$ cat src/rtl/booth_mul_seq.sv
// booth_mul_seq: iterative Booth multiplier with a valid/ready handshake on
// both sides. Operands are extended by two bits (sign or zero, by tc) so that
// one signed Booth datapath serves both the signed and the unsigned mode.
// Build option: define BOOTH_RADIX4_EN for radix-4 recoding (WIDTH/2+1 steps)
// instead of radix-2 (WIDTH+1 steps). Results and handshake are the same.
//
// state | meaning
// IDLE  | waiting for operands, in_ready high
// RUN   | one Booth step per clock
// DONE  | product held on p, out_valid high until out_ready
module booth_mul_seq #(
  parameter int WIDTH = 16
) (
  input  logic                 clk,
  input  logic                 rst,
  input  logic                 in_valid,
  output logic                 in_ready,
  input  logic [WIDTH-1:0]     a,
  input  logic [WIDTH-1:0]     b,
  input  logic                 tc,
  output logic                 out_valid,
  input  logic                 out_ready,
  output logic [2*WIDTH-1:0]   p
);

  // Accumulator carries one guard bit above the extended multiplicand so the
  // +/-2a partial product of the radix-4 build can never wrap.
  localparam int AW = WIDTH + 3;
`ifdef BOOTH_RADIX4_EN
  // Multiplier register must hold an even number of bits for triplet scanning.
  localparam int QW = WIDTH + 2;
  localparam int N  = WIDTH / 2 + 1;
`else
  localparam int QW = WIDTH + 1;
  localparam int N  = WIDTH + 1;
`endif
  localparam int CW = $clog2(N + 1);

  typedef enum logic [1:0] {IDLE, RUN, DONE} state_t;

  state_t          state, state_nx;
  logic [AW-1:0]   acc, acc_nx, mcand, addend, sum;
  logic [QW-1:0]   q, q_nx;
  logic            qm1, qm1_nx;
  logic [CW-1:0]   cnt;
  logic            last_step;

  assign last_step = (cnt == CW'(N - 1));

  // State register
  always_ff @(posedge clk) begin
    if (rst) state <= IDLE;
    else     state <= state_nx;
  end

  // Next-state logic
  always_comb begin
    state_nx = state;
    case (state)
      IDLE:    if (in_valid) state_nx = RUN;
      RUN:     if (last_step) state_nx = DONE;
      DONE:    if (out_ready) state_nx = IDLE;
      default: state_nx = IDLE;
    endcase
  end

  // Handshake outputs; in_ready is held low while reset is asserted
  always_comb begin
    in_ready  = (state == IDLE) && !rst;
    out_valid = (state == DONE);
  end

  // One Booth step: select the partial product and shift {acc, q, q-1}
  always_comb begin
    addend = '0;
`ifdef BOOTH_RADIX4_EN
    case ({q[1], q[0], qm1})
      3'b001, 3'b010: addend = mcand;
      3'b011:         addend = mcand << 1;
      3'b100:         addend = -(mcand << 1);
      3'b101, 3'b110: addend = -mcand;
      default:        addend = '0;
    endcase
    sum    = acc + addend;
    acc_nx = {{2{sum[AW-1]}}, sum[AW-1:2]};
    q_nx   = {sum[1:0], q[QW-1:2]};
    qm1_nx = q[1];
`else
    case ({q[0], qm1})
      2'b01:   addend = mcand;
      2'b10:   addend = -mcand;
      default: addend = '0;
    endcase
    sum    = acc + addend;
    acc_nx = {sum[AW-1], sum[AW-1:1]};
    q_nx   = {sum[0], q[QW-1:1]};
    qm1_nx = q[0];
`endif
  end

  // Datapath registers: operand capture, iteration, product hold
  always_ff @(posedge clk) begin
    if (rst) begin
      acc   <= '0;
      q     <= '0;
      qm1   <= 1'b0;
      mcand <= '0;
      cnt   <= '0;
      p     <= '0;
    end else begin
      case (state)
        IDLE: begin
          if (in_valid) begin
            mcand <= {{(AW-WIDTH){a[WIDTH-1] & tc}}, a};
            q     <= {{(QW-WIDTH){b[WIDTH-1] & tc}}, b};
            qm1   <= 1'b0;
            acc   <= '0;
            cnt   <= '0;
          end
        end
        RUN: begin
          acc <= acc_nx;
          q   <= q_nx;
          qm1 <= qm1_nx;
          cnt <= cnt + 1'b1;
          // Extension bits above 2*WIDTH are dropped; the product always fits.
          if (last_step) p <= {acc_nx[2*WIDTH-QW-1:0], q_nx};
        end
        default: ;
      endcase
    end
  end

endmodule

$ cat config.mk
export PLATFORM = ihp-sg13g2
export DESIGN_NAME = booth_mul_seq
export DESIGN_NICKNAME = d
export VERILOG_FILES = /design/src/rtl/booth_mul_seq.sv
export SDC_FILE = /design/constraint.sdc
export NUM_CORES = 1
export LEC_CHECK = 0
export BUFFER_PORTS_ARGS = -buffer_cell sg13g2_buf_2
export CAP_MARGIN = 20
export CORE_ASPECT_RATIO = 0.9
export CORE_UTILIZATION = 25
export CTS_BUF_LIST = sg13g2_buf_8
export DETAILED_ROUTE_END_ITERATION = 10
export PLACE_DENSITY = 0.5
export SYNTH_ARGS = -nofsm -noshare
export SYNTH_HDL_FRONTEND = slang
export SYNTH_SLANG_ARGS = --single-unit
$ cat constraint.sdc
create_clock -name clk -period 6.93 [get_ports clk]
set_clock_uncertainty 0.15 [all_clocks]
set_input_delay 0.3465 -clock clk [delete_from_list [all_inputs] [get_ports clk]]
set_output_delay 0.3465 -clock clk [all_outputs]
set_load 0.02 [all_outputs]
==> run_results.csv, run 1 <==
group,metric,value,unit
outcome,status,"finished, violations left",
outcome,violations,"fanout limit",
timing,post-route-min-period,3.12,ns
power_and_ir_drop,p_leak,1.87,uW
power_and_ir_drop,peakVddDrop,0.00175,V
grt,grt_pass1_vias,5618,
timing,slew_headroom,74.3,%
detailed_routing,routedWlPerCell,24.3,um
clock_network,cts_tree,"done",
clock_network,cts-resized-gates,0,
clock_network,clock_sinks,92,
placed_design,post-place-cells,916,
layout,finalInstanceArea,12100,um^2
floorplan,tap-cell-count,0,
synthesis,syn_inst,758,
placed_design,io_buffers,70,
synthesis,synth-seq-area-share,42.7,%
layout,final_util,29.1,%
grt,grt_usage,5.37,%
grt,overflow,0,
clock_network,cts-root-buf,"buf_8",
detailed_routing,via_count,5352,
clock_network,clk_pin_slew,0.03,ns
critical_path,rr_startpoint,"q[0]$_SDFFE_PP0P_",
detailed_routing,drc,0,
detailed_routing,antenna_left,0,
min_path,min-delay-start,"a[10]",
synthesis,syn_area,10500,um^2
synthesis,ys_warn_count,1,
clock_network,clock_path_buffers,2,
timing,finalHoldViolCount,0,
detailed_routing,routed_via_density,5.71,
timing,fmax,0.321,GHz
floorplan,die_h,230,um
critical_path,cp-end-kind,"flip-flop",
layout,drive_gt1_share,10.1,%
floorplan,start_util,25.3,%
timing,rsz0062_at_grt,"no",
floorplan,ios,71,
power_and_ir_drop,p_per_area,98.0,nW/um^2
grt,grt_max_degree,17,
clock_network,clk_latency,0.23,ns
layout,stdcell_count,937,
synthesis,synth_cell_types,36,
timing,fin_setup_tns,0,ns
timing,hold_slack,0.138,ns
clock_network,post-cts-setup-buffers,0,
floorplan,rows,51,
critical_path,cp_max_fo,8,
floorplan,coreArea,41600,um^2
flow_run,cap_viol_max_count,0,
timing,slew_violations,0,
grt,grt_pass1_wl,36.2,mm
timing,drv_fanout,1,
placed_design,dp.final_hpwl,18.2,mm
timing,setup_viol,0,
placed_design,place_area,11700,um^2
critical_path,worstPathArrival,3.07,ns
floorplan,die_w,251,um
floorplan,die_area,57800,um^2
timing,fin_crit_sh,45.0,%
layout,diodes,0,
detailed_routing,dr.first_iter.drc_count,299,
layout,nets,972,
layout,final_common_cell,"nand2_1",
synthesis,synth-seq-cells,92,
clock_network,htree_levels,4,
placed_design,finalWeightedCongestion,0.472,
timing,worstMarginPinSlew,0.643,ns
clock_network,holdBufCountCts,0,
layout,most-common-layout-cells,"148 x nand2_1, 107 x a21oi_1, 92 x dfrbpq_1, 92 x tiehi, 75 x nor2_1",
layout,area_delta_synth_final,15.0,%
detailed_routing,wirelength,22.8,mm
grt,antenna_found_initial,0,
detailed_routing,dr.pass1.iters,4,
critical_path,critPathKind,"reg -> reg",
min_path,hold_path.class,"in -> reg",
critical_path,worstPathRequired,6.89,ns
clock_network,cts_buffers,17,
critical_path,cp-startpoint,"q[0]$_SDFFE_PP0P_",
synthesis,synth_area_per_cell,13.9,um^2
critical_path,critPathLaunchType,"flip-flop",
registers in the layout (all words and copies together) (netlist names):
signal / count
p: 32
cnt: 5
mcand: 17
qm1: 1
acc: 18
state: 2
q: 17
critical path: stages (launching register included):
cell      delay (ns)
dfrbpq_1        0.25
nor2b_2         0.19
buf_1           0.17
buf_1           0.16
nand3_1         0.09
o21ai_1         0.13
nor4_1          0.12
nor4_2          0.29
a221oi_1        0.37
nor4_1          0.35
nor4_1          0.12
o21ai_1         0.12
nand3_1         0.23
xnor2_1         0.15
o21ai_1         0.09
path summary, 6_finish.rpt:
kind	endpoint	slack [ns]	cells past startpoint
min reg2reg	p[9]$_SDFFE_PP0P_	0.15	2
max reg2reg	acc[15]$_SDFFE_PP0P_	3.81	14
max	acc[15]$_SDFFE_PP0P_	3.81	14
min	mcand[10]$_SDFFE_PP0P_	0.14	3
logic make-up after synthesis:
family                    share of synthesized area (%)
AOI/OAI and AO/OA                                  17.6
xor gates and xnor gates                           4.27
buffers and inverters                              6.92
DFF                                                42.7
muxes                                             0.172
other                                            0.0688
and+or+nand+nor                                    28.2
area by class of cell:
type	instances	area, um^2
multi-input combinational	574	5300
clock inverter	4	21.8
clock buffer	17	401
tie	92	668
inverter	24	131
sequential	92	4510
timing repair buffer	134	1100
fill	2912	29500
report_power, final:
group / total (uW) / internal (uW) / switching, uW
registers: 749 / 738 / 10.8
logic: 116 / 42.0 / 73.9
clock network: 323 / 180 / 141
routing by layer:
metal | vias up | GRT usage [%] | routed length, um
Metal4 | 0 | 0 | 294
Metal1 | 2919 | - | -
Metal3 | 58 | 9.09 | 10400
Metal2 | 2375 | 12.7 | 12100
Metal5 | - | 0 | 0
per-stage QoR:
stage	worst slack (ns)	total power (uW)
final	3.81	1190
after global routing	3.51	1240
after CTS	3.84	1200
after detailed placement	3.84	872
after global placement	3.98	872
after floorplan	4.60	841
synthesized netlist by cell type (all sizes together):
master	instances	area, um^2
nand2	148	1070
and3	1	12.7
inv	24	131
a21oi	108	985
nand3	20	181
a21o	5	63.5
a221oi	12	174
or3	3	38.1
xor2	10	145
buf	67	599
o21ai	34	308
and2	12	109
mux2	1	18.1
nor3	22	200
nor2	76	555
nand3b	6	76.2
dfrbpq	92	4510
a22oi	30	325
or4	3	43.5
nor4	17	229
or2	4	36.3
and4	5	72.6
nand4	7	76.2
nand2b	16	151
nor2b	13	122
xnor2	21	305
tiehi	1	7.26
No activity file was read; power rests on OpenSTA's default activity.
==> run 2: changes to the inputs <==
- clock period: 6.93 -> 3 ns (I/O delays scaled with it)
==> run 2 against run 1 <==
Compared with the run above: the run still ends with fanout limit unresolved; design area grew 3.1%; maximum frequency is 13% higher; total power up 130%; worst setup slack got worse by 3.6 ns; clock-buffer cell count did not move; critical endpoint is now p[31]$_SDFFE_PP0P_; final cell count up 2.7%; sequential share of layout area is 1.1 points lower.
==> run_results.csv, run 2 (synthesis results as in run 1) <==
group,metric,value,unit
floorplan,rows,51,
detailed_routing,wl_metal2,12.1,mm
clock_network,cts_buffers,17,
detailed_routing,dr.pass1.iters,4,
detailed_routing,antenna_left,0,
power_and_ir_drop,clkPwrFrac,26.9,%
power_and_ir_drop,p_leak,1.85,uW
critical_path,critPathLaunchType,"flip-flop",
floorplan,coreArea,41600,um^2
floorplan,die_area,57800,um^2
layout,top_regs,"p x32, acc x18",
grt,antenna_found_initial,0,
power_and_ir_drop,power_frac_comb,10.4,%
flow_run,cap_viol_max_count,0,
layout,final_common_cell,"nand2_1",
floorplan,die_w,251,um
critical_path,worstPathArrival,2.71,ns
floorplan,start_util,25.3,%
detailed_routing,wirelength,22.9,mm
layout,most-common-layout-cells,"148 x nand2_1, 107 x a21oi_1, 92 x tiehi, 91 x dfrbpq_1, 75 x nor2_1",
layout,drive_gt1_share,10.3,%
clock_network,htree_levels,4,
power_and_ir_drop,switching_share,19.0,%
clock_network,clk_latency,0.23,ns
power_and_ir_drop,netSwitchingPower,525,uW
detailed_routing,wl_metal3,10.4,mm
layout,regMostFlops,"p",
timing,slew_violations,0,
placed_design,dp.final_hpwl,18.0,mm
power_and_ir_drop,seqPwrFrac,62.7,%
outcome,status,"finished, violations left",
clock_network,clk_pin_slew,0.03,ns
placed_design,finalWeightedCongestion,0.469,
clock_network,clock_path_buffers,2,
layout,nFillCells,2875,
timing,drv_fanout,1,
timing,slew_headroom,85.6,%
critical_path,worstPathRequired,2.95,ns
clock_network,cts_tree,"done",
detailed_routing,via_count,5501,
timing,setup_viol,0,
floorplan,ios,71,
clock_network,cts-root-buf,"buf_8",
power_and_ir_drop,power.internal,2230,uW
layout,diodes,0,
timing,worstMarginPinSlew,0.361,ns
placed_design,io_buffers,70,
layout,nets,997,
critical_path,cp_max_fo,8,
detailed_routing,drc,0,
outcome,violations,"fanout limit",
critical_path,critPathKind,"reg -> reg",
grt,grt_pass1_wl,36.1,mm
detailed_routing,dr.first_iter.drc_count,215,
detailed_routing,routedWlPerCell,23.8,um
timing,rsz0062_at_grt,"yes",
clock_network,clock_sinks,92,
detailed_routing,routed_via_density,5.72,
grt,overflow,0,
timing,post-route-min-period,2.76,ns
power_and_ir_drop,peakVddDrop,0.00419,V
floorplan,tap-cell-count,0,
power_and_ir_drop,p_total,2760,uW
layout,area_delta_synth_final,18.5,%
grt,grt_max_degree,17,
power_and_ir_drop,p_per_area,221,nW/um^2
placed_design,post-place-cells,920,
layout,stdcell_count,962,
timing,finalHoldViolCount,0,
min_path,hold_depth,5,
critical_path,cp-end-kind,"flip-flop",
floorplan,die_h,230,um
timing,fmax,0.362,GHz
grt,grt_pass1_vias,5686,
layout,final_util,30.0,%
min_path,hold_path.class,"in -> reg",
layout,largest_reg_flops,32,
critical_path,reg2reg_depth,12,
detailed_routing,route.metal4.wl,322,um
grt,grt_usage,5.35,%
timing,fin_crit_sh,92.1,%
## run 2: cell types whose count changed in the layout (fill, tap and decap cells not counted)
cell / change
dlygate4sd3_1: +19
buf_1: +4
buf_2: +2
dfrbpq_1: -1
dfrbpq_2: +1
nor4_1: -1
nor4_2: +1
## run 2: power by group through the flow
stage	combinational (uW)	clock [uW]	sequential, uW
6_report	287	744	1730
5_1_grt	326	820	1730
4_1_cts	284	771	1730
3_5_place_dp	268	0	1750
3_3_place_gp	269	0	1750
2_1_floorplan	209	0	1730
## run 2: worst max-delay path, cell delays in order, from the launching register on
cell and delay (ns):
dfrbpq_1 0.24, nor4_2 0.33, nand3_1 0.23, a221oi_1 0.28, nand2b_2 0.10, a221oi_1 0.31, and2_1 0.16, a221oi_1 0.05
a221oi_1 0.32, a21oi_2 0.12, o21ai_1 0.14, nand3_1 0.10, a21oi_1 0.09
## run 2: timing repair
action                                  4_1_cts  5_1_grt
setup buffers                                 0        2
resized for setup                             0        3
endpoints found under the setup margin        0        5
endpoints found under the hold margin        19        0
hold buffers                                 19        0
## run 2: layout make-up
class                           instances  area, um^2  share of cell area, %
Sequential cell                        92        4510                   36.1
Clock buffer                           17         401                   3.21
Inverter                               24         131                   1.05
Tie cell                               92         668                   5.34
Timing Repair Buffer                  159        1460                   11.7
Clock inverter                          4        21.8                  0.174
Multi-Input combinational cell        574        5310                   42.5
## run 2: path summary, 6_finish.rpt
check / start / to / slack (ns)
worst max register to register: mcand[0]$_SDFFE_PP0P_ / p[31]$_SDFFE_PP0P_ / 0.24
worst min-delay path: b[8] / q[8]$_SDFFE_PP0P_ / 0.02
worst min register to register: p[22]$_SDFFE_PP0P_ / p[22]$_SDFFE_PP0P_ / 0.15
worst max-delay path: mcand[0]$_SDFFE_PP0P_ / p[31]$_SDFFE_PP0P_ / 0.24
## run 2: through the flow
| stage | hold slack [ns] | setup TNS [ns] | area (um^2) | worst slack (ns) |
|---|---|---|---|---|
| after CTS | 0.00182 | 0 | 12500 | 0.209 |
| final | 0.0206 | 0 | 12500 | 0.238 |
| after global placement | 0.138 | 0 | 11700 | 0.238 |
| after floorplan | 0.106 | 0 | 11200 | 0.671 |
| after detailed placement | 0.142 | 0 | 11700 | 0.225 |
| after global routing | 0.0131 | -0.0395 | 12500 | -0.0222 |
## run 2: routing by layer
layer,global-route usage [%],share of wire [%]
Metal2,12.9,53
Metal3,8.91,46
Metal4,0,1.4
Metal5,0,0.12
==> run 3: changes to the inputs <==
- PLACE_DENSITY: 0.5 -> 0.52
- REMOVE_ABC_BUFFERS: default -> 1
- clock period: 3 -> 2.33 ns (I/O delays scaled with it)
==> run 3 against run 2 <==
Compared with the run above: the run ends with fanout limit, setup timing unresolved; global-route usage rose by 0.41 points; maximum frequency is 15% higher; routed wire length increased by 7.7%; sequential cell count is the same; total power up 34%; final cell count up 16%; critical path type unchanged; critical endpoint unchanged; largest power group unchanged.
==> run_results.csv, run 3 (synthesis results as in run 1) <==
group,metric,value,unit
outcome,status,"finished, violations left",
outcome,violations,"fanout limit, setup timing",
critical_path,worstPathRequired,2.28,ns
critical_path,reg2reg_depth,18,
clock_network,cts_tree,"done",
grt,grt_usage,5.76,%
clock_network,clock_path_buffers,2,
detailed_routing,routedWlPerCell,22.1,um
min_path,hold_depth,5,
placed_design,io_buffers,70,
timing,fmax,0.416,GHz
layout,drive_gt1_share,15.9,%
layout,diodes,0,
grt,grt_max_degree,17,
power_and_ir_drop,clkPwrFrac,26.4,%
critical_path,critical-path-top-delay-family,"compound AO/OA/AOI/OAI gates",
floorplan,die_h,230,um
timing,worstMarginPinSlew,0.684,ns
timing,finalHoldViolCount,0,
timing,fin_crit_sh,103,%
power_and_ir_drop,peakVddDrop,0.00429,V
placed_design,dp.final_hpwl,19.0,mm
critical_path,critPathKind,"reg -> reg",
critical_path,cp_max_fo,6,
power_and_ir_drop,p_total,3690,uW
flow_run,cap_viol_max_count,0,
detailed_routing,antenna_left,0,
grt,grt_pass1_wl,38.7,mm
grt,grt_pass1_vias,6154,
detailed_routing,dr.first_iter.drc_count,222,
clock_network,clk_latency,0.24,ns
clock_network,htree_levels,4,
power_and_ir_drop,netSwitchingPower,722,uW
critical_path,cp_slowest_cell,"dfrbpq_2",
power_and_ir_drop,p_per_area,261,nW/um^2
grt,overflow,0,
timing,drv_fanout,1,
clock_network,cts-root-buf,"buf_8",
grt,grt_use_metal2,13.4,%
clock_network,clock_sinks,92,
layout,final_util,34.0,%
floorplan,ios,71,
critical_path,cp.depth,18,
critical_path,worstPathArrival,2.36,ns
timing,slew_headroom,72.7,%
min_path,hold_path.class,"in -> reg",
floorplan,coreArea,41600,um^2
layout,area_delta_synth_final,34.2,%
layout,nFillCells,2842,
timing,rsz0062_at_grt,"yes",
layout,most-common-layout-cells,"155 x buf_1, 145 x nand2_1, 104 x buf_2, 103 x a21oi_1, 92 x tiehi",
floorplan,die_w,251,um
critical_path,critPathMaxStageDelay,0.20,ns
floorplan,rows,51,
critical_path,crit_chain,"buf_1 -> nor4_2 -> buf_2 -> buf_1 -> nand4_1 -> nand4_1 -> o21ai_1 -> a221oi_1 -> a221oi_1 -> buf_2 -> buf_2 -> a221oi_1 -> a221oi_1 -> buf_2 -> a21oi_2 -> or3_1 -> nand3_1 -> a21oi_1",
floorplan,die_area,57800,um^2
power_and_ir_drop,power.internal,2970,uW
grt,grt_util_metal4,0.106,%
placed_design,dp_slack,-0.177,ns
timing,layout_setup_ws,-0.0767,ns
floorplan,tap-cell-count,0,
detailed_routing,drc,0,
power_and_ir_drop,switching_share,19.6,%
grt,top_usage_layer,"Metal2",
detailed_routing,routed_via_density,5.29,
timing,post-route-min-period,2.41,ns
layout,largest_reg_flops,32,
detailed_routing,via_count,5896,
layout,top_regs,"p x32, acc x18",
timing,slew_violations,0,
timing,setup_viol,7,
clock_network,cts_buffers,17,
power_and_ir_drop,power_frac_comb,13.3,%
clock_network,clk_pin_slew,0.04,ns
grt,antenna_found_initial,0,
layout,final_common_cell,"buf_1",
layout,regMostFlops,"p",
grt,grtUsagemetal3,9.86,%
placed_design,place_area,12700,um^2
layout,finalInstanceArea,14100,um^2
placed_design,finalWeightedCongestion,0.499,
critical_path,cp-end-kind,"flip-flop",
detailed_routing,wirelength,24.6,mm
critical_path,critical_path_buf_inv_count,6,
floorplan,start_util,25.3,%
power_and_ir_drop,p_leak,1.76,uW
layout,nets,1149,
critical_path,critPathLaunchType,"flip-flop",
detailed_routing,dr.pass1.iters,5,
power_and_ir_drop,seqPwrFrac,60.3,%
-- run 3: cell count changes in the layout (fill, tap and decap cells not counted), moves of 4 or more --
cell / previous run / this run
buf_8: 17 / 28
nor2_2: 1 / 7
buf_1: 68 / 155
buf_2: 72 / 104
a21oi_2: 1 / 5
buf_4: 0 / 7
dlygate4sd3_1: 19 / 34
dfrbpq_2: 1 / 9
nor2_1: 75 / 69
dfrbpq_1: 91 / 83
a21oi_1: 107 / 103
-- run 3: worst reg2reg max path, delay by kind of cell, from the launching register on --
family	cells	stage delay [ns]
flops	1	0.20
compound gates	7	0.84
buf+inv	6	0.59
simple gates	5	0.50
-- run 3: power groups by stage --
stage / sequential [uW] / combinational [uW] / clock [uW]
5_1_grt: 2230 / 549 / 1090
3_5_place_dp: 2240 / 417 / 0
2_1_floorplan: 2250 / 220 / 0
6_report: 2230 / 490 / 974
4_1_cts: 2220 / 480 / 1020
3_3_place_gp: 2240 / 415 / 0
-- run 3: path summary, 6_finish.rpt --
check                                           start                 end  slack (ns)
worst max-delay path            mcand[3]$_SDFFE_PP0P_  p[31]$_SDFFE_PP0P_       -0.08
worst min-delay path                             b[0]   q[0]$_SDFFE_PP0P_        0.02
worst max register to register  mcand[3]$_SDFFE_PP0P_  p[31]$_SDFFE_PP0P_       -0.08
worst min register to register     p[27]$_SDFFE_PP0P_  p[27]$_SDFFE_PP0P_        0.14
-- run 3: area by class of cell --
type / count / area [um^2] / area share (%)
clock inverters: 4 / 21.8 / 0.154
inverters: 24 / 131 / 0.923
tie cells: 92 / 668 / 4.72
flip-flops and latches: 92 / 4520 / 32.0
multi-input cells: 574 / 5420 / 38.3
repair buffers: 311 / 2980 / 21.1
clock buffers: 17 / 401 / 2.83
-- run 3: per-layer routing --
layer   wire (um)  part of all wire [%]
Metal2      12800                    52
Metal3      11500                    47
Metal4        391                   1.6
Metal5          2                0.0081
-- run 3: repair_timing --
item,CTS,global route
setup buffers,29,10
hold buffers,34,0
endpoints found under the setup margin,7,19
resized for setup,22,28
endpoints found under the hold margin,35,0
pin swaps,33,35
gates cloned,0,0
-- run 3: metrics by stage --
| stage | hold slack, ns | std cells | setup TNS [ns] |
|---|---|---|---|
| 2_1_floorplan | 0.0192 | 782 | -4.12 |
| 3_3_place_gp | 0.132 | 1029 | -0.627 |
| 3_5_place_dp | 0.133 | 1029 | -0.900 |
| 4_1_cts | 0.0174 | 1113 | -0.0232 |
| 5_1_grt | 0.0240 | 1114 | -2.74 |
| 6_report | 0.0184 | 1114 | -0.377 |
